File: src/rtl/mmio_io_bridge_pkg.sv
// Shared types, register map and lane helpers for the MMIO/RAM bridge.
// The lane helpers are also meant for the fetch byte-select path.
package mmio_io_bridge_pkg;

    // Access size carried on the bmd bus
    typedef enum logic [1:0] {
        BMD_BYTE = 2'd0,
        BMD_HALF = 2'd1,
        BMD_WORD = 2'd2,
        BMD_QUAD = 2'd3
    } bmd_t;

    // MMIO register index (word offset from IO_BASE)
    localparam logic [1:0] MMIO_OUT    = 2'd0;
    localparam logic [1:0] MMIO_IN     = 2'd1;
    localparam logic [1:0] MMIO_STATUS = 2'd2;

    // STATUS register layout
    localparam int STATUS_OUT_FULL_BIT  = 0;
    localparam int STATUS_IN_EMPTY_BIT  = 1;
    localparam int STATUS_OUT_COUNT_LSB = 8;
    localparam int STATUS_IN_COUNT_LSB  = 16;

    // One stage of the load-return delay line
    typedef struct packed {
        logic        valid;
        logic        is_io;
        logic [2:0]  offset;
        bmd_t        bmd;
        logic [63:0] io_rdata;
    } ld_stage_t;

    // Number of bytes touched by an access size
    function automatic logic [3:0] bmd_bytes(input bmd_t b);
        case (b)
            BMD_BYTE: return 4'd1;
            BMD_HALF: return 4'd2;
            BMD_WORD: return 4'd4;
            BMD_QUAD: return 4'd8;
            default:  return 4'd1;
        endcase
    endfunction

    // Force the byte offset to the natural alignment of the access size
    function automatic logic [2:0] align_offset(input logic [2:0] off, input bmd_t b);
        case (b)
            BMD_BYTE: return off;
            BMD_HALF: return {off[2:1], 1'b0};
            BMD_WORD: return {off[2], 2'b00};
            BMD_QUAD: return 3'b000;
            default:  return off;
        endcase
    endfunction

    // Lanes are big-endian: byte offset k sits at [63-8k -: 8], so an
    // n-byte access at offset k is the right-justified value shifted
    // left by (8-k-n) bytes. Offset must already be aligned.
    function automatic logic [2:0] lane_shift(input logic [2:0] off, input bmd_t b);
        logic [3:0] s;
        s = 4'd8 - {1'b0, off} - bmd_bytes(b);
        return s[2:0];
    endfunction

    // Right-justified data mask for an access size
    function automatic logic [63:0] size_mask(input bmd_t b);
        case (b)
            BMD_BYTE: return 64'h0000_0000_0000_00FF;
            BMD_HALF: return 64'h0000_0000_0000_FFFF;
            BMD_WORD: return 64'h0000_0000_FFFF_FFFF;
            BMD_QUAD: return 64'hFFFF_FFFF_FFFF_FFFF;
            default:  return 64'h0000_0000_0000_00FF;
        endcase
    endfunction

    // Byte-enable pattern for a store
    function automatic logic [7:0] lane_we(input logic [2:0] off, input bmd_t b);
        logic [7:0] m;
        case (b)
            BMD_BYTE: m = 8'h01;
            BMD_HALF: m = 8'h03;
            BMD_WORD: m = 8'h0F;
            BMD_QUAD: m = 8'hFF;
            default:  m = 8'h01;
        endcase
        return m << lane_shift(off, b);
    endfunction

    // Place right-justified store data onto its RAM lanes
    function automatic logic [63:0] lane_insert(input logic [63:0] d, input logic [2:0] off,
                                                input bmd_t b);
        return (d & size_mask(b)) << {lane_shift(off, b), 3'b000};
    endfunction

    // Pull an access out of a RAM word, zero-extended
    function automatic logic [63:0] lane_extract(input logic [63:0] w, input logic [2:0] off,
                                                 input bmd_t b);
        return (w >> {lane_shift(off, b), 3'b000}) & size_mask(b);
    endfunction

    // Clamp a FIFO occupancy to the 8-bit STATUS field
    function automatic logic [7:0] sat_count8(input logic [31:0] count);
        if (count > 32'd255) begin
            return 8'hFF;
        end else begin
            return count[7:0];
        end
    endfunction

endpackage

File: src/rtl/mmio_io_bridge_sync_fifo.sv
// Single-clock FIFO with occupancy count. Full is taken from the
// registered count, so a pop in the same cycle never admits a push.
module sync_fifo
    import mmio_io_bridge_pkg::*;
#(
    parameter int W     = 8,
    parameter int DEPTH = 16
) (
    input  logic                     clk,
    input  logic                     rstn,
    input  logic                     push,
    input  logic [W-1:0]             wdata,
    input  logic                     pop,
    output logic [W-1:0]             rdata,
    output logic                     full,
    output logic                     empty,
    output logic [$clog2(DEPTH):0]   count
);

    localparam int AW = $clog2(DEPTH);
    localparam int CW = AW + 1;

    logic [W-1:0]  mem_r [DEPTH];
    logic [AW-1:0] wr_ptr_r;
    logic [AW-1:0] rd_ptr_r;
    logic [CW-1:0] count_r;
    logic          do_push_s;
    logic          do_pop_s;

    assign full      = (count_r == CW'(DEPTH));
    assign empty     = (count_r == {CW{1'b0}});
    assign count     = count_r;
    assign rdata     = mem_r[rd_ptr_r];
    assign do_push_s = push & ~full;
    assign do_pop_s  = pop & ~empty;

    // Storage array; contents need no reset since count gates every read
    always_ff @(posedge clk) begin
        if (do_push_s) begin
            mem_r[wr_ptr_r] <= wdata;
        end
    end

    // Pointers and occupancy; pointers wrap naturally at the power-of-two depth
    always_ff @(posedge clk) begin
        if (!rstn) begin
            wr_ptr_r <= {AW{1'b0}};
            rd_ptr_r <= {AW{1'b0}};
            count_r  <= {CW{1'b0}};
        end else begin
            if (do_push_s) begin
                wr_ptr_r <= wr_ptr_r + AW'(1);
            end
            if (do_pop_s) begin
                rd_ptr_r <= rd_ptr_r + AW'(1);
            end
            case ({do_push_s, do_pop_s})
                2'b10:   count_r <= count_r + CW'(1);
                2'b01:   count_r <= count_r - CW'(1);
                default: count_r <= count_r;
            endcase
        end
    end

endmodule

File: src/rtl/mmio_io_bridge.sv
// Virtual-to-physical bridge: routes core loads/stores to 64-bit RAM or to
// a small MMIO window with buffered OUT/IN byte channels and a STATUS word.
module mmio_io_bridge
    import mmio_io_bridge_pkg::*;
#(
    parameter int          LOAD_LATENCY = 1,
    parameter logic [31:0] IO_BASE      = 32'hfffff000,
    parameter int          OUT_DEPTH    = 16,
    parameter int          IN_DEPTH     = 16,
    parameter int          OUT_W        = 32
) (
    input  logic             clk,
    input  logic             rstn,
    input  logic             virt_we,
    input  logic             virt_req,
    input  logic [31:0]      virt_mem_addr,
    input  logic [1:0]       virt_mem_bmd,
    input  logic [63:0]      virt_st_data,
    output logic [63:0]      virt_ld_data,
    output logic [28:0]      phys_mem_addr,
    output logic [7:0]       phys_we,
    output logic [63:0]      phys_st_data,
    input  logic [63:0]      phys_ld_data,
    output logic [OUT_W-1:0] out_data,
    output logic             out_req,
    input  logic             out_busy,
    input  logic [7:0]       in_data,
    input  logic             in_valid,
    output logic             in_ready,
    output logic             io_stall
);

    localparam int          OCW     = $clog2(OUT_DEPTH) + 1;
    localparam int          ICW     = $clog2(IN_DEPTH) + 1;
    localparam logic [28:0] IO_WORD = IO_BASE[31:3];

    bmd_t             bmd_s;
    logic [2:0]       offset_s;
    logic [28:0]      io_delta_s;
    logic             is_io_s;
    logic [1:0]       reg_sel_s;
    logic             out_push_s;
    logic             out_pop_s;
    logic             out_full_s;
    logic             out_empty_s;
    logic [OCW-1:0]   out_count_s;
    logic             in_push_s;
    logic             in_pop_s;
    logic             in_full_s;
    logic             in_empty_s;
    logic [ICW-1:0]   in_count_s;
    logic [7:0]       in_head_s;
    logic [63:0]      status_s;
    logic [63:0]      io_rdata_s;
    ld_stage_t        ld_new_s;
    ld_stage_t        ld_last_s;
    ld_stage_t        pipe_r [LOAD_LATENCY];
    logic [63:0]      ld_final_s;
    logic [63:0]      ld_hold_r;

    assign bmd_s         = bmd_t'(virt_mem_bmd);
    assign offset_s      = align_offset(virt_mem_addr[2:0], bmd_s);
    assign io_delta_s    = virt_mem_addr[31:3] - IO_WORD;
    assign is_io_s       = virt_req & (io_delta_s < 29'd3);
    assign reg_sel_s     = io_delta_s[1:0];
    assign phys_mem_addr = virt_mem_addr[31:3];
    assign phys_st_data  = lane_insert(virt_st_data, offset_s, bmd_s);

    // RAM byte enables: only for non-MMIO stores, and never while in reset
    always_comb begin
        phys_we = 8'h00;
        if (rstn && virt_req && virt_we && !is_io_s) begin
            phys_we = lane_we(offset_s, bmd_s);
        end else begin
            phys_we = 8'h00;
        end
    end

    // MMIO channel handshakes and the store back-pressure
    always_comb begin
        io_stall   = 1'b0;
        out_push_s = 1'b0;
        in_pop_s   = 1'b0;
        if (is_io_s && virt_we && (reg_sel_s == MMIO_OUT)) begin
            io_stall   = out_full_s;
            out_push_s = ~out_full_s;
        end else if (is_io_s && !virt_we && (reg_sel_s == MMIO_IN)) begin
            in_pop_s   = ~in_empty_s;
        end else begin
            io_stall   = 1'b0;
            out_push_s = 1'b0;
            in_pop_s   = 1'b0;
        end
    end

    assign out_req   = ~out_empty_s;
    assign out_pop_s = ~out_empty_s & ~out_busy;
    assign in_ready  = ~in_full_s;
    assign in_push_s = in_valid & ~in_full_s;

    sync_fifo #(
        .W     (OUT_W),
        .DEPTH (OUT_DEPTH)
    ) u_out_fifo (
        .clk   (clk),
        .rstn  (rstn),
        .push  (out_push_s),
        .wdata (virt_st_data[OUT_W-1:0]),
        .pop   (out_pop_s),
        .rdata (out_data),
        .full  (out_full_s),
        .empty (out_empty_s),
        .count (out_count_s)
    );

    sync_fifo #(
        .W     (8),
        .DEPTH (IN_DEPTH)
    ) u_in_fifo (
        .clk   (clk),
        .rstn  (rstn),
        .push  (in_push_s),
        .wdata (in_data),
        .pop   (in_pop_s),
        .rdata (in_head_s),
        .full  (in_full_s),
        .empty (in_empty_s),
        .count (in_count_s)
    );

    // STATUS word assembled from live FIFO state
    always_comb begin
        status_s = 64'd0;
        status_s[STATUS_OUT_FULL_BIT]                = out_full_s;
        status_s[STATUS_IN_EMPTY_BIT]                = in_empty_s;
        status_s[STATUS_OUT_COUNT_LSB +: 8]          = sat_count8(32'(out_count_s));
        status_s[STATUS_IN_COUNT_LSB +: 8]           = sat_count8(32'(in_count_s));
    end

    // MMIO read data, captured in the request cycle (OUT reads as zero)
    always_comb begin
        io_rdata_s = 64'd0;
        if (is_io_s) begin
            case (reg_sel_s)
                MMIO_IN:     io_rdata_s = in_empty_s ? 64'd0 : {56'd0, in_head_s};
                MMIO_STATUS: io_rdata_s = status_s;
                default:     io_rdata_s = 64'd0;
            endcase
        end else begin
            io_rdata_s = 64'd0;
        end
    end

    // New delay-line entry describing this cycle's load
    always_comb begin
        ld_new_s          = '0;
        ld_new_s.valid    = virt_req & ~virt_we;
        ld_new_s.is_io    = is_io_s;
        ld_new_s.offset   = offset_s;
        ld_new_s.bmd      = bmd_s;
        ld_new_s.io_rdata = io_rdata_s;
    end

    // Delay line aligning load bookkeeping with the RAM read latency
    always_ff @(posedge clk) begin
        if (!rstn) begin
            for (int i = 0; i < LOAD_LATENCY; i++) begin
                pipe_r[i] <= '0;
            end
        end else begin
            pipe_r[0] <= ld_new_s;
            for (int i = 1; i < LOAD_LATENCY; i++) begin
                pipe_r[i] <= pipe_r[i-1];
            end
        end
    end

    assign ld_last_s = pipe_r[LOAD_LATENCY-1];

    // Final-stage load value: MMIO data or the lane extracted from RAM
    always_comb begin
        ld_final_s = 64'd0;
        if (ld_last_s.is_io) begin
            ld_final_s = ld_last_s.io_rdata;
        end else begin
            ld_final_s = lane_extract(phys_ld_data, ld_last_s.offset, ld_last_s.bmd);
        end
    end

    // Remember the last returned load so idle cycles keep it stable
    always_ff @(posedge clk) begin
        if (!rstn) begin
            ld_hold_r <= 64'd0;
        end else if (ld_last_s.valid) begin
            ld_hold_r <= ld_final_s;
        end else begin
            ld_hold_r <= ld_hold_r;
        end
    end

    // Load result: live on the return cycle, held otherwise
    always_comb begin
        virt_ld_data = 64'd0;
        if (ld_last_s.valid) begin
            virt_ld_data = ld_final_s;
        end else begin
            virt_ld_data = ld_hold_r;
        end
    end

endmodule

File: config.mk
export PLATFORM = ihp-sg13g2
export DESIGN_NAME = mmio_io_bridge
export DESIGN_NICKNAME = d
export VERILOG_FILES = /design/src/rtl/mmio_io_bridge_pkg.sv /design/src/rtl/mmio_io_bridge_sync_fifo.sv /design/src/rtl/mmio_io_bridge.sv
export SDC_FILE = /design/constraint.sdc
export NUM_CORES = 1
export LEC_CHECK = 0
export BUFFER_PORTS_ARGS = -buffer_cell sg13g2_buf_4
export CAP_MARGIN = 40
export CORE_ASPECT_RATIO = 0.9
export CORE_MARGIN = 35
export CORE_UTILIZATION = 45
export DETAILED_ROUTE_END_ITERATION = 8
export PLACE_DENSITY = 0.61
export SLEW_MARGIN = 20
export SYNTH_ARGS = -nofsm -noshare
export SYNTH_HDL_FRONTEND = slang
export SYNTH_HIERARCHICAL = 1
export SYNTH_SLANG_ARGS = --single-unit
File: constraint.sdc
create_clock -name clk -period 2.8 [get_ports clk]
set_clock_uncertainty 0.1 [all_clocks]
set_input_delay 0.56 -clock clk [delete_from_list [all_inputs] [get_ports clk]]
set_output_delay 0.56 -clock clk [all_outputs]
set_load 0.01 [all_outputs]
File: ihp-sg13g2_excerpts/config.mk
# Some lines of ihp-sg13g2/config.mk
# The design's config.mk overrides what is set with ?=.
export DONT_USE_CELLS += \
sg13g2_lgcp_1 \
sg13g2_sighold \
sg13g2_slgcp_1 \
sg13g2_dfrbp_2
export MIN_ROUTING_LAYER    ?= Metal2
export MAX_ROUTING_LAYER    ?= Metal5
File: ihp-sg13g2_excerpts/tech.lef
# Some lines of ihp-sg13g2/lef/sg13g2_tech.lef
LAYER Metal1
  TYPE ROUTING ;
  DIRECTION HORIZONTAL ;
  PITCH 0.42 ;
  WIDTH 0.16 ;
END Metal1
LAYER Metal2
  TYPE ROUTING ;
  DIRECTION VERTICAL ;
  PITCH 0.48 ;
  WIDTH 0.20 ;
END Metal2
LAYER Metal3
  TYPE ROUTING ;
  DIRECTION HORIZONTAL ;
  PITCH 0.42 ;
  WIDTH 0.20 ;
END Metal3
LAYER Metal4
  TYPE ROUTING ;
  DIRECTION VERTICAL ;
  PITCH 0.48 ;
  WIDTH 0.20 ;
END Metal4
LAYER Metal5
  TYPE ROUTING ;
  DIRECTION HORIZONTAL ;
  PITCH 0.42 ;
  WIDTH 0.20 ;
END Metal5
# Some lines of ihp-sg13g2/lef/sg13g2_stdcell.lef
SITE CoreSite
  CLASS CORE ;
  SIZE 0.48 BY 3.78 ;
END CoreSite
File: ihp-sg13g2_excerpts/setRC.tcl
# Some lines of ihp-sg13g2/setRC.tcl
# Resistance in kohm and capacitance in pF, per um of wire. Final timing uses extracted values instead.
set_layer_rc -layer Metal2 -resistance 2.53519E-03 -capacitance 1.69121E-04
set_layer_rc -layer Metal3 -resistance 1.54329E-03 -capacitance 1.82832E-04
set_layer_rc -layer Metal4 -resistance 6.31424E-04 -capacitance 1.66454E-04
set_layer_rc -layer Metal5 -resistance 6.84051E-04 -capacitance 8.57431E-05
set_wire_rc -signal -resistance 2.07259E-03 -capacitance 1.73072E-04
set_wire_rc -clock -resistance 2.48603E-03 -capacitance 1.44812E-04
File: ihp-sg13g2_excerpts/cells.lib
/* Parts of the Liberty data used for synthesis and timing (excerpt, values as in the source). It
   holds, for a selection of cell families, the type with the most total area after synthesis of run
   1. It also covers part of the worst setup path after synthesis of run 1. Some of that path's arcs
   have their delay table, in full. The other tables are samples, cut to their first index points.
   Everything else is left out. */
/* ihp-sg13g2/lib/sg13g2_stdcell_typ_1p20V_25C.lib */
library (sg13g2_stdcell_typ_1p20V_25C) {
  delay_model : table_lookup;
  capacitive_load_unit (1,pf);
  leakage_power_unit : "1pW";
  time_unit : "1ns";
  voltage_unit : "1V";
  input_threshold_pct_fall : 50;
  input_threshold_pct_rise : 50;
  nom_temperature : 25;
  nom_voltage : 1.2;
  output_threshold_pct_fall : 50;
  output_threshold_pct_rise : 50;
  slew_lower_threshold_pct_fall : 20;
  slew_lower_threshold_pct_rise : 20;
  slew_upper_threshold_pct_fall : 80;
  slew_upper_threshold_pct_rise : 80;
  operating_conditions (sg13g2_stdcell_typ_1p20V_25C) {
    process : 1;
    temperature : 25;
    voltage : 1.2;
  }
  lu_table_template (TIMING_DELAY_7x7ds1) {
    variable_1 : input_net_transition;
    variable_2 : total_output_net_capacitance;
  }
  power_lut_template (passive_POWER_7x1ds1) {
    variable_1 : input_transition_time;
  }
  cell (sg13g2_buf_16) {
    area : 45.36;
    cell_leakage_power : 1385.39;
    pin (X) {
      direction : "output";
      function : "A";
      max_capacitance : 4.8;
    }
    pin (A) {
      direction : "input";
      capacitance : 0.0170499;
      rise_capacitance : 0.0173358;
      fall_capacitance : 0.016764;
    }
  }
  cell (sg13g2_buf_8) {
    area : 23.5872;
    pin (X) {
      direction : "output";
      function : "A";
      max_capacitance : 2.4;
      timing () {
        related_pin : "A";
        timing_sense : positive_unate;
        timing_type : combinational;
        cell_fall (TIMING_DELAY_7x7ds1) {
          index_1 ("0.0186, 0.0966, 0.174, 0.3294, 0.6408, 1.263, 2.5074");
          index_2 ("0.001, 0.1872, 0.312, 0.5184, 0.864, 1.44, 2.4");
          values ( \
            "0.0630408, 0.128584, 0.164302, 0.222447, 0.319423, 0.480942, 0.749679", \
            "0.100198, 0.166951, 0.202729, 0.260967, 0.357986, 0.519298, 0.787991", \
            "0.124937, 0.193854, 0.229647, 0.287936, 0.384826, 0.546217, 0.814808", \
            "0.160674, 0.234479, 0.270332, 0.328381, 0.425315, 0.58644, 0.855168", \
            "0.209615, 0.292884, 0.329405, 0.386781, 0.483137, 0.643491, 0.912004", \
            "0.270826, 0.368124, 0.405768, 0.465241, 0.5607, 0.720198, 0.98756", \
            "0.347584, 0.465706, 0.509064, 0.569767, 0.666411, 0.82741, 1.09411" \
          );
        }
      }
    }
    pin (A) {
      direction : "input";
      capacitance : 0.00856578;
      rise_capacitance : 0.00870885;
      fall_capacitance : 0.00842272;
    }
  }
  cell (sg13g2_dfrbpq_1) {
    area : 48.9888;
    cell_leakage_power : 510.516;
    pin (Q) {
      direction : "output";
      function : "IQ";
      max_capacitance : 0.3;
    }
    pin (CLK) {
      direction : "input";
      capacitance : 0.00276968;
      rise_capacitance : 0.00296935;
      fall_capacitance : 0.00253673;
      internal_power () {
        rise_power (passive_POWER_7x1ds1) {
          index_1 ("0.0186, 0.0966, 0.174");
          values ( \
            "0.0110468, 0.0106605, 0.0106869" \
          );
        }
      }
    }
    pin (D) {
      direction : "input";
      capacitance : 0.00141962;
      rise_capacitance : 0.00140953;
      fall_capacitance : 0.00142972;
    }
    pin (RESET_B) {
      direction : "input";
      capacitance : 0.00508666;
      rise_capacitance : 0.00509659;
      fall_capacitance : 0.00507838;
    }
    ff (IQ,IQN) {
      clear : "RESET_B'";
      clocked_on : "CLK";
      next_state : "D";
    }
  }
  cell (sg13g2_mux2_1) {
    area : 18.144;
    cell_leakage_power : 246.339;
    pin (X) {
      direction : "output";
      function : "(!S*A0)+(S*A1)";
      max_capacitance : 0.3;
    }
    pin (A0) {
      direction : "input";
      capacitance : 0.00278055;
      rise_capacitance : 0.00282301;
      fall_capacitance : 0.00273808;
    }
    pin (A1) {
      direction : "input";
      capacitance : 0.00288461;
      rise_capacitance : 0.0029269;
      fall_capacitance : 0.00284232;
    }
    pin (S) {
      direction : "input";
      capacitance : 0.00505031;
      rise_capacitance : 0.00509659;
      fall_capacitance : 0.00500403;
    }
  }
  cell (sg13g2_nand3_1) {
    area : 9.072;
    pin (Y) {
      direction : "output";
      function : "!(A*B*C)";
      max_capacitance : 0.3;
      timing () {
        related_pin : "A";
        timing_sense : negative_unate;
        timing_type : combinational;
        cell_fall (TIMING_DELAY_7x7ds1) {
          index_1 ("0.0186, 0.0966, 0.174, 0.3294, 0.6408, 1.263, 2.5074");
          index_2 ("0.001, 0.0234, 0.039, 0.0648, 0.108, 0.18, 0.3");
          values ( \
            "0.0439296, 0.180243, 0.273306, 0.426913, 0.684112, 1.11264, 1.82685", \
            "0.0694206, 0.217081, 0.310674, 0.464647, 0.722055, 1.15111, 1.86538", \
            "0.0856332, 0.252329, 0.347774, 0.502035, 0.759518, 1.18809, 1.90242", \
            "0.108146, 0.311207, 0.416124, 0.575859, 0.834069, 1.2623, 1.97746", \
            "0.140848, 0.401689, 0.527262, 0.708536, 0.98259, 1.41476, 2.12781", \
            "0.187646, 0.531913, 0.692326, 0.915855, 1.23504, 1.70455, 2.43509", \
            "0.254861, 0.712685, 0.926169, 1.21319, 1.61689, 2.17871, 2.99382" \
          );
        }
      }
    }
    pin (A) {
      direction : "input";
      capacitance : 0.00287977;
      rise_capacitance : 0.00291574;
      fall_capacitance : 0.0028438;
    }
    pin (B) {
      direction : "input";
      capacitance : 0.00300949;
      rise_capacitance : 0.00311491;
      fall_capacitance : 0.00290407;
    }
    pin (C) {
      direction : "input";
      capacitance : 0.00297917;
      rise_capacitance : 0.00310025;
      fall_capacitance : 0.00285809;
    }
  }
  cell (sg13g2_nor4_1) {
    area : 10.8864;
    pin (Y) {
      direction : "output";
      function : "!(A+B+C+D)";
      max_capacitance : 0.3;
      timing () {
        related_pin : "B";
        timing_sense : negative_unate;
        timing_type : combinational;
        cell_rise (TIMING_DELAY_7x7ds1) {
          index_1 ("0.0186, 0.0966, 0.174, 0.3294, 0.6408, 1.263, 2.5074");
          index_2 ("0.001, 0.0234, 0.039, 0.0648, 0.108, 0.18, 0.3");
          values ( \
            "0.110973, 0.377816, 0.561058, 0.863887, 1.37066, 2.21586, 3.62286", \
            "0.136035, 0.404107, 0.587948, 0.891238, 1.39861, 2.24406, 3.65119", \
            "0.152795, 0.425111, 0.609337, 0.912966, 1.42021, 2.26533, 3.6744", \
            "0.176436, 0.465207, 0.650311, 0.954239, 1.46609, 2.30749, 3.71512", \
            "0.20601, 0.536736, 0.730395, 1.03846, 1.54689, 2.39279, 3.80151", \
            "0.242056, 0.649116, 0.865109, 1.19216, 1.71385, 2.56176, 3.97013", \
            "0.303205, 0.820733, 1.07775, 1.44935, 2.01475, 2.89457, 4.31428" \
          );
        }
      }
    }
    pin (A) {
      direction : "input";
      capacitance : 0.00298675;
      rise_capacitance : 0.0029524;
      fall_capacitance : 0.00302109;
    }
    pin (B) {
      direction : "input";
      capacitance : 0.003003;
      rise_capacitance : 0.00299387;
      fall_capacitance : 0.00301212;
    }
    pin (C) {
      direction : "input";
      capacitance : 0.00297233;
      rise_capacitance : 0.00298617;
      fall_capacitance : 0.00295848;
    }
    pin (D) {
      direction : "input";
      capacitance : 0.00283259;
      rise_capacitance : 0.00292446;
      fall_capacitance : 0.00274073;
    }
  }
}
## Word level (Yosys, flattened, before mapping)

Memory sizes are Yosys's and may differ from the RTL's. A register that Yosys moved wholly into a read port is not among the register bits.
Index checks and enable logic that the tools add are counted.

| storage, ports and cells | value |
|---|---|
| memory bits (writable) | 711 |
| register bits after elaboration | 90 |
| memories | 3 |

Memories:

| name | depth | bits a word | read ports | clocked after memory_dff | write ports | line | RTL |
|---|---|---|---|---|---|---|---|
| u_out_fifo.mem_r | 16 | 32 | 1 | 1 | 1 | mmio_io_bridge_sync_fifo.sv:23 | `logic [W-1:0] mem_r [DEPTH];` |
| u_in_fifo.mem_r | 16 | 8 | 1 | 1 | 1 | mmio_io_bridge_sync_fifo.sv:23 |  |
| pipe_r | 1 | 71 | 1 | 0 | 1 | mmio_io_bridge.sv:57 | `ld_stage_t pipe_r [LOAD_LATENCY];` |

| cells by class | value |
|---|---|
| equality and inequality tests | 14 |
| bitwise gates (word level) | 16 |
| reduce and logical (&&, ||, !) cells | 17 |
| $lt $le $gt $ge | 1 |
| shifts and indexed selects | 3 |
| $add $sub $neg | 14 |
| muxes and demuxes | 34 |

Operators with widths:

| operator | count |
|---|---|
| one-hot mux 64 bit (4 select lines) | 2 |
| 2-to-1 mux 64 bit | 4 |
| AND 64 bit | 2 |
| 2-to-1 mux 71 bit | 1 |
| OR reduction 71 bit | 1 |
| left shift 64 x 6 -> 64 bit | 1 |
| >> shifter 64 x 6 -> 64 bit | 1 |
| one-hot mux 21 bit (2 select lines) | 1 |
| one-hot mux 3 bit (4 select lines) | 3 |
| one-hot mux 8 bit (4 select lines) | 1 |
| < comparator 29 x 2 -> 1 bit (second input constant) | 1 |
| subtractor 29 bit (second input constant) | 1 |
| 2-to-1 mux 8 bit | 3 |
| one-hot mux 5 bit (2 select lines) | 2 |
| adder 4 x 1 -> 4 bit (second input constant) | 4 |
| 2-to-1 mux 4 bit | 4 |
| == test 2 bit (second input constant) | 7 |
| 2-to-1 mux 1 bit | 11 |
| adder 5 x 1 -> 5 bit (second input constant) | 2 |
| == test 2 x 1 -> 1 bit (second input constant) | 5 |
| == test 5 bit (second input constant) | 2 |
| zero test 5 bit | 2 |
| subtractor 5 x 1 -> 5 bit (second input constant) | 2 |
| subtractor 3 bit | 3 |
| 9 further kinds | 33 |

## Longest topological paths before layout

Gate-level depths: netlist of run 1.

| logic depth | value |
|---|---|
| depth in word-level cells | 10 |
| depth in mapped cells | 15 |
| depth with buffers taken out | 10 |

## Cells and area by module

Netlist of run 1, hierarchy kept.

Modules (own cells, without submodules):

| module | instances | area an instance (um^2) | sequential area each (um^2) | cells each |
|---|---|---|---|---|
| sync_fifo at u_out_fifo | 1 | 46215.8 | 25915.1 | 1563 |
| mmio_io_bridge | 1 | 13417.7 | 4360.0 | 998 |
| sync_fifo at u_in_fifo | 1 | 12524.1 | 7103.4 | 486 |

## Least setup slack after synthesis of run 1

OpenSTA, ideal clock, no wires.

| timing path | value |
|---|---|
| kind | input to register |
| from | in virt_mem_addr[5] |
| to | mem u_out_fifo/mem_r[4][10] (netlist name) |
| buffers on the path | 5 |
| slack | 0.469 ns |
| stages | 15 |
| data required time | 2.582 ns |
| arrival | 2.113 ns |
| cells stage by stage | inv_1 -> nand4_1 -> nor4_1 -> nand3_1 -> buf_1 -> nor4_1 -> nor2b_1 -> buf_2 -> nor2b_1 -> buf_8 -> and3_1 -> nand2_1 -> buf_8 -> buf_16 -> mux2_1 |

| on the way | value |
|---|---|
| word-level cells in the longest chain between the ends | 9 |

RTL lines:

| what | line | RTL |
|---|---|---|
| from (decl) | mmio_io_bridge.sv:16 | `input logic [31:0] virt_mem_addr,` |
| subtractor 29 bit | mmio_io_bridge.sv:63 | `assign io_delta_s = virt_mem_addr[31:3] - IO_WORD;` |
| < comparator 29 x 2 -> 1 bit | mmio_io_bridge.sv:64 | `assign is_io_s = virt_req & (io_delta_s < 29'd3);` |
| AND 1 bit | mmio_io_bridge.sv:64 |  |
| logical AND 1 bit (2 in a row) | mmio_io_bridge.sv:84 | `if (is_io_s && virt_we && (reg_sel_s == MMIO_OUT)) begin` |
| 2-to-1 mux 1 bit | mmio_io_bridge.sv:84 |  |
| net out_push_s | mmio_io_bridge.sv:42 | `logic out_push_s;` |
| AND 1 bit | mmio_io_bridge_sync_fifo.sv:34 | `assign do_push_s = push & ~full;` |
| 2-to-1 mux 1 bit | mmio_io_bridge_sync_fifo.sv:39 | `if (do_push_s) begin` |
| 2-to-1 mux 1 bit (implied by the code) | mmio_io_bridge_sync_fifo.sv:40 | `mem_r[wr_ptr_r] <= wdata;` |
| to (decl) | mmio_io_bridge_sync_fifo.sv:23 |  |

The timed path passes the listed nets, and every way through them passes these cells.

## Worst setup path after layout of run 1

| timing path | value |
|---|---|
| from | mem pipe_r[0][66] (netlist name) |
| to | out virt_ld_data[2] |

| on the way | value |
|---|---|
| word-level cells in the longest chain between the ends | 7 |

RTL lines:

| what | line | RTL |
|---|---|---|
| from (decl) | mmio_io_bridge.sv:57 |  |
| memory (1 x 71 bit) | - |  |
| subtractor 1 x 3 -> 3 bit | mmio_io_bridge_pkg.sv:60 | `s = 4'd8 - {1'b0, off} - bmd_bytes(b);` |
| subtractor 3 bit | mmio_io_bridge_pkg.sv:60 |  |
| >> shifter 64 x 6 -> 64 bit | mmio_io_bridge_pkg.sv:97 | `return (w >> {lane_shift(off, b), 3'b000}) & size_mask(b);` |
| AND 64 bit | mmio_io_bridge_pkg.sv:97 |  |
| 2-to-1 mux 64 bit | mmio_io_bridge.sv:183 | `if (ld_last_s.is_io) begin` |
| 2-to-1 mux 64 bit | - |  |
| to (decl) | mmio_io_bridge.sv:19 | `output logic [63:0] virt_ld_data,` |

No other way between the ends.

## Use of the excerpt's cells after synthesis of run 1

Cells by type:

| library cell | count | area (um^2) |
|---|---|---|
| dfrbpq_1 | 763 | 37378.5 |
| mux2_1 | 718 | 13027.4 |
| buf_16 | 52 | 2358.7 |
| buf_8 | 35 | 825.6 |
| nand3_1 | 19 | 172.4 |
| nor4_1 | 7 | 76.2 |
| types not in the excerpt (35) | 1453 | 18318.9 |
| all cells | 3047 | 72157.6 |

## Worst setup path after synthesis of run 1, arc by arc

OpenSTA, ideal clock, no wires.

| start of the path | value |
|---|---|
| kind | input to register |
| input arrival | 0.5600 ns |

Arcs:

| library cell | pins | edge in and out | slew at the input (ns) | fanout | load (pF) | cell delay (ns) | output arrival (ns) |
|---|---|---|---|---|---|---|---|
| inv_1 | A to Y | fall to rise | 0.0000 | 1 | 0.0031 | 0.0215 | 0.5815 |
| nand4_1 | D to Y | rise to fall | 0.0172 | 1 | 0.0030 | 0.0984 | 0.6800 |
| nor4_1 | B to Y | fall to rise | 0.0719 | 1 | 0.0029 | 0.1510 | 0.8310 |
| nand3_1 | A to Y | rise to fall | 0.1166 | 1 | 0.0022 | 0.0820 | 0.9130 |
| buf_1 | A to X | fall to fall | 0.0608 | 7 | 0.0186 | 0.1146 | 1.0276 |
| nor4_1 | D to Y | fall to rise | 0.0665 | 2 | 0.0049 | 0.1331 | 1.1607 |
| nor2b_1 | B_N to Y | rise to rise | 0.1477 | 1 | 0.0027 | 0.1294 | 1.2901 |
| buf_2 | A to X | rise to rise | 0.0495 | 5 | 0.0135 | 0.0901 | 1.3802 |
| nor2b_1 | B_N to Y | rise to rise | 0.0403 | 1 | 0.0087 | 0.1264 | 1.5066 |
| buf_8 | A to X | rise to rise | 0.0917 | 8 | 0.0237 | 0.1003 | 1.6069 |
| and3_1 | C to X | rise to rise | 0.0286 | 2 | 0.0062 | 0.1242 | 1.7311 |
| nand2_1 | B to Y | rise to fall | 0.0448 | 1 | 0.0084 | 0.0755 | 1.8066 |
| buf_8 | A to X | fall to fall | 0.0624 | 5 | 0.0603 | 0.1050 | 1.9116 |
| buf_16 | A to X | fall to fall | 0.0390 | 10 | 0.0500 | 0.0816 | 1.9932 |
| mux2_1 | S to X | fall to rise | 0.0259 | 1 | 0.0014 | 0.1200 | 2.1132 |

| at the end point | value |
|---|---|
| arrival | 2.1132 ns |
| data required time | 2.5822 ns |
| slack | 0.4690 ns |

==> impl_metrics.csv, run 1 <==
group,metric,value,unit
place,gp_congestion,0.545,
route,drtIter0Drc,1174,
die,fp.dieH,450,µm
cells_and_area,drive_gt1_share,15.1,%
logic_synthesis,syn_area,72200,µm²
die,start_util,45.7,%
timing,fin_crit_sh,94.7,%
grt,antenna_found_initial,0,
die,core,158000,µm²
timing,fmax,377,MHz
clock_tree,clock_path_buffers,3,
die,die_area,221000,µm²
place,dp.final_hpwl,129000,µm
timing,min_period,2.65,ns
clock_tree,cts_buffers,113,
power_and_ir_drop,power,0.0256,W
job,max-cap-violations,0,
place,place_inst,4209,
route,wl_metal4,3160,µm
cells_and_area,num-nets-final,4507,
timing,worst_pin_slew,0.913,ns
timing,drv_fanout,1,
route,wl_metal2,81900,µm
critical_path,required,2.14,ns
die,fp-row-count,99,
critical_path,setup.worst_path.class,"register to output pin",
critical_path,cp-end-kind,"output pin",
clock_tree,clk_latency,0.35,ns
timing,setup_viol,0,
critical_path,startpoint,"pipe_r[0][66]$_SDFF_PN0_",
route,first_pass_iters,4,
logic_synthesis,syn_area_per_cell,23.7,µm²
route,via_count,25773,
timing,slew_violations,0,
clock_tree,clockRootBuffer,"buf_16",
route,route.detailed.drc,0,
logic_synthesis,yosys_register_bits,763,
place,port_buffers,375,
status,outcome,"finished with violations",
clock_tree,path_clk_slew,0.03,ns
timing,final.setup.tns,0,ns
die,n_tap_cell,0,
route,routedWlPerCell,37.5,µm
clock_tree,cts_tree,"built",
cells_and_area,areaGrowthSynthToFinish,19.4,%
grt,grt.total_usage,9.26,%
grt,grt_pass1_vias,27787,
route,wl_metal3,77200,µm
timing,hold_viol_final,0,
critical_path,crit_path_max_fanout,8,
grt,globalRouteOverflowTotal,0,
grt,grt_pass1_wl,232000,µm
power_and_ir_drop,cellPowerDensity,298,nW/µm²
power_and_ir_drop,irDropWorstVdd,0.00514,V
logic_synthesis,yosysSeqAreaShare,51.8,%
critical_path,cp-start-kind,"register",
min_path,hold_class,"register to register",
die,io_pins,376,
status,violations,"max-fanout violations",
min_path,min_from,"u_out_fifo/count[1]$_SDFFE_PN0P_",
logic_synthesis,synth_ff_type,"dfrbpq_1",
clock_tree,hold_buffers,0,
power_and_ir_drop,p_leak,5080,nW
logic_synthesis,ys_warn_count,5,
timing,grt_setup_unrepaired,"no",
route,via_per_inst,5.95,
logic_synthesis,synth_cell_types,41,
clock_tree,h-tree-depth,4,
critical_path,r2r_start,"u_in_fifo/count[1]$_SDFFE_PN0P_",
cells_and_area,instances_no_fill,4330,
grt,grt_max_degree,17,
timing,relSlewSlack,63.6,%
clock_tree,cts_sinks,763,
logic_synthesis,synthCells,3047,
route,wirelength,162000,µm
critical_path,cp.arrival,1.99,ns
route,final_antenna_net_count,0,
cells_and_area,antenna_cells,0,
die,dieWidth,492,µm
report_power, final:
group / switching, W / internal, W / total [W]
Clock: 0.00324 / 0.00591 / 0.00916
Combinational: 0.000787 / 0.000617 / 0.00140
Sequential: 0.0000641 / 0.0150 / 0.0151
Total: 0.00409 / 0.0215 / 0.0256
worst paths after layout:
kind	slack, ns	cells after the start	endpoint
setup / recovery	0.15	9	virt_ld_data[2]
hold / removal	0.17	1	pipe_r[0][9]$_SDFF_PN0_
setup reg to reg	0.47	6	u_in_fifo/mem_r[3][0]$_DFFE_PP_
hold reg to reg	0.17	1	pipe_r[0][9]$_SDFF_PN0_
sequential cells by signal (all words and copies together), names as in the netlist, named ones only:
register and flops:
ld_hold_r 64, pipe_r 25, u_in_fifo/count 5, u_in_fifo/mem_r 128, u_in_fifo/rd_ptr_r 4, u_in_fifo/wr_ptr_r 4
u_out_fifo/count 5, u_out_fifo/mem_r 512, u_out_fifo/rd_ptr_r 4, u_out_fifo/wr_ptr_r 4
critical path, cell delays in order, from the launching register on:
cell and delay (ns):
dfrbpq_2 0.23, nand2_2 0.10, o21ai_1 0.12, xor2_1 0.23
buf_2 0.18, mux2_2 0.21, a21o_1 0.17, o21ai_1 0.20
nand2_1 0.09, buf_4 0.10
cell usage in the layout (no fill, tap or decap), types with 24 or more instances in the layout:
cell type,synthesis,layout
tiehi,3,763
dfrbpq_1,763,760
mux2_1,718,717
buf_4,55,415
buf_1,149,269
mux4_1,168,168
o21ai_1,141,141
nand2_1,130,128
a22oi_1,126,126
buf_16,52,115
nor2_1,103,102
and2_1,81,81
inv_1,78,78
a21oi_1,76,75
buf_2,44,65
nor2b_1,58,56
nand2b_1,39,39
a21o_1,29,29
nor3_1,29,29
buf_8,35,24
cell families (layout without fill, tap and decap cells):
group	after synthesis	after routing	share of synthesized area [%]
buffers and inverters	443	966	8.76
other	3	763	0.0302
AND/OR/NAND/NOR	540	540	6.52
multiplexers	889	889	27.0
flip-flops	763	763	51.8
AO/OA/AOI/OAI	394	394	5.58
XOR/XNOR	15	15	0.302
per-layer routing:
metal | part of all wire, % | up-vias | GRT usage [%]
Metal1 | - | 13490 | -
Metal2 | 50 | 11922 | 21.3
Metal3 | 48 | 361 | 16.1
Metal4 | 1.9 | 0 | 0.0852
Metal5 | 0 | - | 0
synthesized netlist by cell type (6+ instances only):
library cell | n | area, µm²
nand3b_1 | 10 | 127
mux2_1 | 718 | 13000
buf_2 | 44 | 399
dfrbpq_1 | 763 | 37400
and3_1 | 8 | 102
buf_8 | 35 | 826
and2_1 | 81 | 735
dlygate4sd2_1 | 30 | 435
nand2b_1 | 39 | 354
inv_1 | 78 | 425
nand3_1 | 19 | 172
buf_1 | 149 | 1080
nor2_2 | 6 | 65.3
nand4_1 | 22 | 240
nor2b_1 | 58 | 526
buf_16 | 52 | 2360
nor2_1 | 103 | 748
buf_4 | 55 | 798
xnor2_1 | 10 | 145
a21o_1 | 29 | 368
a21oi_1 | 76 | 689
o21ai_1 | 141 | 1280
nor4_1 | 7 | 76.2
nand2_1 | 130 | 943
nor3_1 | 29 | 263
a221oi_1 | 17 | 247
or2_1 | 13 | 118
a22oi_1 | 126 | 1370
mux4_1 | 168 | 6400
metrics by stage:
| step | utilization, % | instance area (µm²) | hold WS (ns) | setup WS, ns |
|---|---|---|---|---|
| finish | 54.6 | 86200 | 0.168 | 0.147 |
| global route | 54.6 | 86200 | 0.188 | 0.00613 |
| CTS | 54.5 | 86100 | 0.171 | -0.00526 |
| detailed placement | 51.2 | 80900 | 0.164 | 0.0247 |
| global placement | 51.2 | 80900 | 0.160 | 0.00753 |
| floorplan | - | 77700 | 0.154 | 0.469 |
cell type report:
type / instances / area, µm²
Inverter: 78 / 425
Clock buffer: 114 / 5170
Multi-Input combinational cell: 1838 / 28500
Tie cell: 763 / 5540
Timing Repair Buffer: 774 / 9180
Sequential cell: 763 / 37400
Fill cell: 8221 / 71700
repair_timing:
item	4_1_cts	5_1_grt
pin swaps	6	0
cloned	0	0
endpoints found under the setup margin	35	62
resized for setup	13	15
setup buffers	6	1
Power figures use the tool's default switching activity.
==> run 2, diff against run 1 <==
Settings changed: PLACE_DENSITY 0.61 to 0.63.
Clock period 2.8 ns to 2.3 ns, I/O delays scaled along.
==> run 2 against run 1 <==
Non-clock buffer count grew 434. Count of clock-buffer cells in the layout is the same. Wire length grew 4.6%. The run ends with max-fanout violations, negative setup slack unresolved. Largest cell class unchanged.
==> impl_metrics.csv, run 2 (synthesized netlist as in run 1, its figures left out) <==
group,metric,value,unit
place,port_buffers,375,
status,outcome,"finished with violations",
cells_and_area,multiInputGateArea,28800,µm²
route,wl_metal4,5880,µm
power_and_ir_drop,cellPowerDensity,341,nW/µm²
clock_tree,clk_latency,0.37,ns
route,wl_metal3,79100,µm
grt,grt_pass1_vias,29413,
min_path,hold_path_depth,1,
critical_path,cp_slowest_cell,"xor2_1",
cells_and_area,areaGrowthSynthToFinish,28.2,%
timing,fin_ws,-0.322,ns
clock_tree,cts_sinks,763,
timing,fin_crit_sh,114,%
clock_tree,clock_path_buffers,3,
timing,slew_violations,0,
die,core,158000,µm²
place,dp.final_hpwl,130000,µm
die,fp.dieH,450,µm
timing,fmax,381,MHz
die,fp-row-count,99,
place,gp_congestion,0.552,
timing,final.setup.tns,-6.92,ns
grt,grt_pass1_wl,242000,µm
timing,drv_fanout,1,
critical_path,setup.worst_path.class,"register to register",
die,start_util,45.7,%
status,violations,"max-fanout violations, negative setup slack",
die,die_area,221000,µm²
timing,grt_setup_unrepaired,"yes",
grt,grt.total_usage,9.62,%
power_and_ir_drop,switching_share,16.1,%
die,n_tap_cell,0,
critical_path,cp-end-kind,"register",
route,final_antenna_net_count,0,
critical_path,r2r_end,"ld_hold_r[8]$_SDFF_PN0_",
critical_path,r2r_start,"pipe_r[0][66]$_SDFF_PN0_",
route,route.detailed.drc,0,
timing,hold_viol_final,0,
min_path,min_to,"pipe_r[0][20]$_SDFF_PN0_",
power_and_ir_drop,p_int,0.0264,W
power_and_ir_drop,pwr-share-seq,58.3,%
route,wl_metal2,84700,µm
cells_and_area,final_common_cell,"tiehi",
clock_tree,path_clk_slew,0.03,ns
cells_and_area,drive_gt1_share,18.5,%
min_path,hold_class,"register to register",
critical_path,required,2.42,ns
timing,setup_viol,54,
clock_tree,cts_tree,"built",
critical_path,critPathMaxStageDelay,0.25,ns
grt,antenna_found_initial,0,
critical_path,cp-start-kind,"register",
cells_and_area,top_register,"u_out_fifo/mem_r",
route,via_per_inst,5.83,
job,max-cap-violations,0,
critical_path,worstRegToRegCells,22,
cells_and_area,layout_common_cells,"tiehi, dfrbpq_1, mux2_1",
cells_and_area,reg_top3,"u_out_fifo/mem_r x512, u_in_fifo/mem_r x128, ld_hold_r x64",
grt,grt_max_degree,17,
critical_path,cp.arrival,2.74,ns
power_and_ir_drop,clock_power_share,35.4,%
die,io_pins,376,
power_and_ir_drop,power.switching,0.00507,W
route,routedWlPerCell,35.6,µm
route,route.top_layer_used,"Metal5",
critical_path,crit_chain,"nand2_2 -> o21ai_1 -> xor2_1 -> buf_4 -> buf_8 -> mux2_1 -> buf_1 -> a22oi_1 -> buf_2 -> o21ai_1 -> buf_1 -> buf_1 -> buf_1 -> buf_1 -> buf_1 -> buf_1 -> buf_1 -> buf_1 -> buf_1 -> buf_1 -> buf_1 -> and2_1",
cells_and_area,utilization,58.6,%
cells_and_area,fillers,7771,
route,first_pass_iters,4,
clock_tree,h-tree-depth,4,
grt,globalRouteOverflowTotal,0,
route,wirelength,170000,µm
critical_path,worst_path_most_repeated_cell,"buf_1",
power_and_ir_drop,p_leak,4830,nW
power_and_ir_drop,p_comb_share,6.4,%
clock_tree,clockRootBuffer,"buf_16",
die,dieWidth,492,µm
timing,min_period,2.62,ns
min_path,min_from,"u_in_fifo/count[4]$_SDFFE_PN0P_",
cells_and_area,num-nets-final,4941,
cells_and_area,seq_area,37400,µm²
route,drtIter0Drc,1413,
timing,worst_pin_slew,0.434,ns
cells_and_area,antenna_cells,0,
critical_path,r2r_setup_slack,-0.32,ns
timing,relSlewSlack,82.7,%
clock_tree,cts_buffers,113,
power_and_ir_drop,irDropWorstVdd,0.00624,V
cells_and_area,largest_register_ffs,512,
route,via_count,27794,
critical_path,crit_path_max_fanout,5,
-- run 2: worst max-delay path by stage --
stage	end	from	slack (ns)
finish	ld_hold_r[8]$_SDFF_PN0_	pipe_r[0][66]$_SDFF_PN0_	-0.32
global route	ld_hold_r[8]$_SDFF_PN0_	pipe_r[0][66]$_SDFF_PN0_	-0.45
CTS	virt_ld_data[21]	pipe_r[0][66]$_SDFF_PN0_	-0.19
detailed placement	u_out_fifo/mem_r[12][5]$_DFFE_PP_	virt_mem_addr[6]	-0.41
global placement	u_out_fifo/mem_r[12][17]$_DFFE_PP_	virt_mem_addr[6]	-0.40
floorplan	u_out_fifo/mem_r[4][10]$_DFFE_PP_	virt_mem_addr[5]	0.07
-- run 2: final cells by class --
| cell class | count | share of cell area, % |
|---|---|---|
| Clock buffer | 114 | 5.59 |
| Inverter | 78 | 0.459 |
| Multi-Input combinational cell | 1838 | 31.1 |
| Sequential cell | 763 | 40.4 |
| Tie cell | 763 | 5.99 |
| Timing Repair Buffer | 1208 | 16.4 |
-- run 2: power by group through the flow --
stage / Sequential (W) / Combinational (W) / Clock (W)
3_3_place_gp: 0.0185 / 0.00170 / 0
4_1_cts: 0.0184 / 0.00186 / 0.0112
2_1_floorplan: 0.0185 / 0.00102 / 0
3_5_place_dp: 0.0185 / 0.00170 / 0
6_report: 0.0184 / 0.00200 / 0.0111
5_1_grt: 0.0184 / 0.00216 / 0.0117
-- run 2: stage by stage --
| step | instances | power, W | instance area [µm²] | setup WS, ns | hold slack (ns) |
|---|---|---|---|---|---|
| 2_1_floorplan | 3807 | 0.0195 | 77700 | 0.0690 | 0.154 |
| 6_report | 4764 | 0.0315 | 92500 | -0.322 | 0.187 |
| 4_1_cts | 4712 | 0.0314 | 90600 | -0.186 | 0.106 |
| 3_5_place_dp | 4296 | 0.0202 | 82600 | -0.413 | 0.184 |
| 3_3_place_gp | 4296 | 0.0202 | 82600 | -0.400 | 0.182 |
| 5_1_grt | 4764 | 0.0322 | 92500 | -0.447 | 0.0152 |
-- run 2: worst max-delay path, delay by kind of cell, from the launching register on --
kind / cells / cell delay, ns
buf+inv: 15 / 1.36
compound gates: 3 / 0.32
mux: 1 / 0.12
xor+xnor: 1 / 0.25
simple gates: 2 / 0.15
flops: 1 / 0.21
-- run 2: what timing repair did --
action,CTS,global route
resized for setup,116,188
endpoints found under the hold margin,0,17
endpoints found under the setup margin,83,465
pin swaps,80,100
hold buffers,0,7
setup buffers,302,121
-- run 2: layer usage --
metal,up-vias,GRT usage [%]
Metal1,14349,-
Metal2,12898,22.0
Metal3,543,16.4
Metal4,4,0.596
Metal5,-,0
==> run 3, diff against run 2 <==
Settings changed: ABC_AREA set to 1, CORE_ASPECT_RATIO 0.9 to 1.4.
==> run 3 against run 2 <==
The flow still finishes with violations (max-fanout violations, negative setup slack). Synthesized area rose by 0.19%. First-iteration DRC count rose by 43%. Wire length rose by 10%. Largest power group unchanged.
==> impl_metrics.csv, run 3 <==
group,metric,value,unit
status,outcome,"finished with violations",
status,violations,"max-fanout violations, negative setup slack",
timing,fmax,406,MHz
route,wl_metal3,82200,µm
grt,globalRouteOverflowTotal,0,
route,drtIter0Drc,2025,
die,io_pins,376,
die,die_area,222000,µm²
timing,setup_viol,58,
logic_synthesis,syn_area,72300,µm²
critical_path,critPathMaxStageDelay,0.20,ns
logic_synthesis,syn_area_per_cell,14.7,µm²
critical_path,r2r_setup_slack,-0.17,ns
route,wirelength,188000,µm
die,n_tap_cell,0,
power_and_ir_drop,cellPowerDensity,325,nW/µm²
place,port_buffers,375,
cells_and_area,utilization,61.6,%
die,fp-row-count,124,
logic_synthesis,synth_cell_types,35,
timing,hold_viol_final,0,
route,route.detailed.drc,0,
critical_path,cp-end-kind,"register",
critical_path,r2r_start,"pipe_r[0][65]$_SDFF_PN0_",
critical_path,worst_path_most_repeated_cell,"buf_1",
grt,antenna_found_initial,0,
logic_synthesis,ys_top_cells_by_area,"dfrbpq_1, o21ai_1, nand2_1",
grt,grt_max_degree,17,
clock_tree,clockRootBuffer,"buf_16",
clock_tree,cts_buffers,113,
logic_synthesis,ys_warn_count,5,
grt,grt_pass1_vias,37370,
critical_path,cp-start-kind,"register",
logic_synthesis,synth_common_cells,"nand2_1, o21ai_1, dfrbpq_1, inv_1, a21oi_1",
timing,relSlewSlack,87.9,%
critical_path,worstRegToRegCells,30,
route,wl_metal2,96000,µm
route,first_pass_iters,4,
critical_path,cp_slowest_cell,"dfrbpq_2",
route,route.top_layer_used,"Metal5",
timing,slew_violations,0,
min_path,min_from,"virt_we",
critical_path,r2r_end,"ld_hold_r[3]$_SDFF_PN0_",
critical_path,setup.worst_path.class,"register to register",
timing,fin_ws,-0.165,ns
critical_path,required,2.43,ns
power_and_ir_drop,irDropWorstVdd,0.0388,V
die,fp.dieH,544,µm
clock_tree,cts_sinks,763,
place,gp_congestion,0.606,
cells_and_area,fin_area,97700,µm²
min_path,min_to,"pipe_r[0][70]$_SDFF_PN0_",
cells_and_area,layout_common_cells,"nand2_1, o21ai_1, tiehi",
cells_and_area,final_common_cell,"nand2_1",
clock_tree,hold_buffers,0,
timing,min_period,2.47,ns
logic_synthesis,yosysSeqAreaShare,51.7,%
power_and_ir_drop,p_leak,4510,nW
route,via_per_inst,5.62,
die,dieWidth,409,µm
grt,grt.total_usage,10.4,%
timing,drv_fanout,1,
clock_tree,h-tree-depth,4,
timing,fin_hold_ws,0.153,ns
timing,worst_pin_slew,0.304,ns
cells_and_area,areaGrowthSynthToFinish,35.1,%
min_path,hold_path_depth,2,
timing,fin_crit_sh,107,%
route,wl_metal4,9170,µm
job,max-cap-violations,0,
logic_synthesis,synth_ff_type,"dfrbpq_1",
cells_and_area,num-nets-final,6985,
logic_synthesis,netlist.area_leader.share,51.7,%
place,pre_cts_ws,-0.427,ns
die,start_util,45.6,%
place,place_area,86100,µm²
route,via_count,38233,
timing,final.setup.tns,-3.76,ns
grt,grt_pass1_wl,271000,µm
die,core,159000,µm²
cells_and_area,reg_top3,"u_out_fifo/mem_r x512, u_in_fifo/mem_r x128, ld_hold_r x64",
cells_and_area,antenna_cells,0,
critical_path,cp.arrival,2.60,ns
cells_and_area,drive_gt1_share,18.8,%
place,dp.final_hpwl,143000,µm
critical_path,crit_path_max_fanout,6,
min_path,hold_class,"input port to register",
logic_synthesis,synth_most_common_cell,"nand2_1",
logic_synthesis,yosys.area.top_type,"dfrbpq_1",
logic_synthesis,yosys_register_bits,763,
cells_and_area,largest_register_ffs,512,
clock_tree,cts_tree,"built",
cells_and_area,top_register,"u_out_fifo/mem_r",
clock_tree,path_clk_slew,0.02,ns
route,routedWlPerCell,27.5,µm
route,final_antenna_net_count,0,
logic_synthesis,synthCells,4922,
clock_tree,clk_latency,0.36,ns
timing,grt_setup_unrepaired,"yes",
clock_tree,clock_path_buffers,3,
[run 3: worst max path at each step]
stage | startpoint | end
6_report | pipe_r[0][65]$_SDFF_PN0_ | ld_hold_r[3]$_SDFF_PN0_
5_1_grt | pipe_r[0][65]$_SDFF_PN0_ | virt_ld_data[20]
4_1_cts | pipe_r[0][65]$_SDFF_PN0_ | ld_hold_r[16]$_SDFF_PN0_
3_5_place_dp | virt_mem_addr[12] | u_out_fifo/mem_r[15][9]$_DFFE_PP_
3_3_place_gp | virt_mem_addr[11] | u_out_fifo/mem_r[6][12]$_DFFE_PP_
2_1_floorplan | virt_mem_addr[11] | u_out_fifo/mem_r[15][10]$_DFFE_PP_
[run 3: routing by layer]
| layer | track usage, % | vias up |
|---|---|---|
| Metal4 | 0.368 | 14 |
| Metal5 | 0 | - |
| Metal1 | - | 19751 |
| Metal2 | 25.1 | 17325 |
| Metal3 | 16.8 | 1143 |
[run 3: through the flow]
stage	instances	total power (W)
2_1_floorplan	5682	0.0193
3_3_place_gp	6370	0.0201
3_5_place_dp	6372	0.0201
4_1_cts	6805	0.0315
5_1_grt	6808	0.0325
6_report	6808	0.0317
[run 3: cell families after synthesis]
family,after synthesis,synth area share [%]
XOR/XNOR,8,0.161
other,3,0.0301
flip-flops,763,51.7
buffers and inverters,810,8.94
AO/OA/AOI/OAI,1345,17.0
AND/OR/NAND/NOR,1993,22.1
[run 3: critical path, delay by kind of cell (launching register included)]
family                 cells  cell delay [ns]
buffers and inverters     20             1.38
flip-flops                 1             0.20
XOR/XNOR                   1             0.09
AND/OR/NAND/NOR            9             0.57
[run 3: timing repair]
item,CTS,global route
setup buffers,321,109
endpoints found under the setup margin,114,182
resized for setup,298,444
pin swaps,46,125
[run 3: final cells by class]
class / instances / area [µm²]
inverters: 397 / 2290
clock buffers: 114 / 5170
tie cells: 763 / 5540
multi-input cells: 3346 / 29500
flip-flops and latches: 763 / 37400
fillers: 8207 / 60900
repair buffers: 1425 / 17800
[run 3: where the power goes]
part	internal (W)	total [W]	switching [W]
registers	0.0181	0.0181	0.0000700
clock network	0.00719	0.0111	0.00393
logic	0.00111	0.00247	0.00136
total	0.0264	0.0317	0.00536
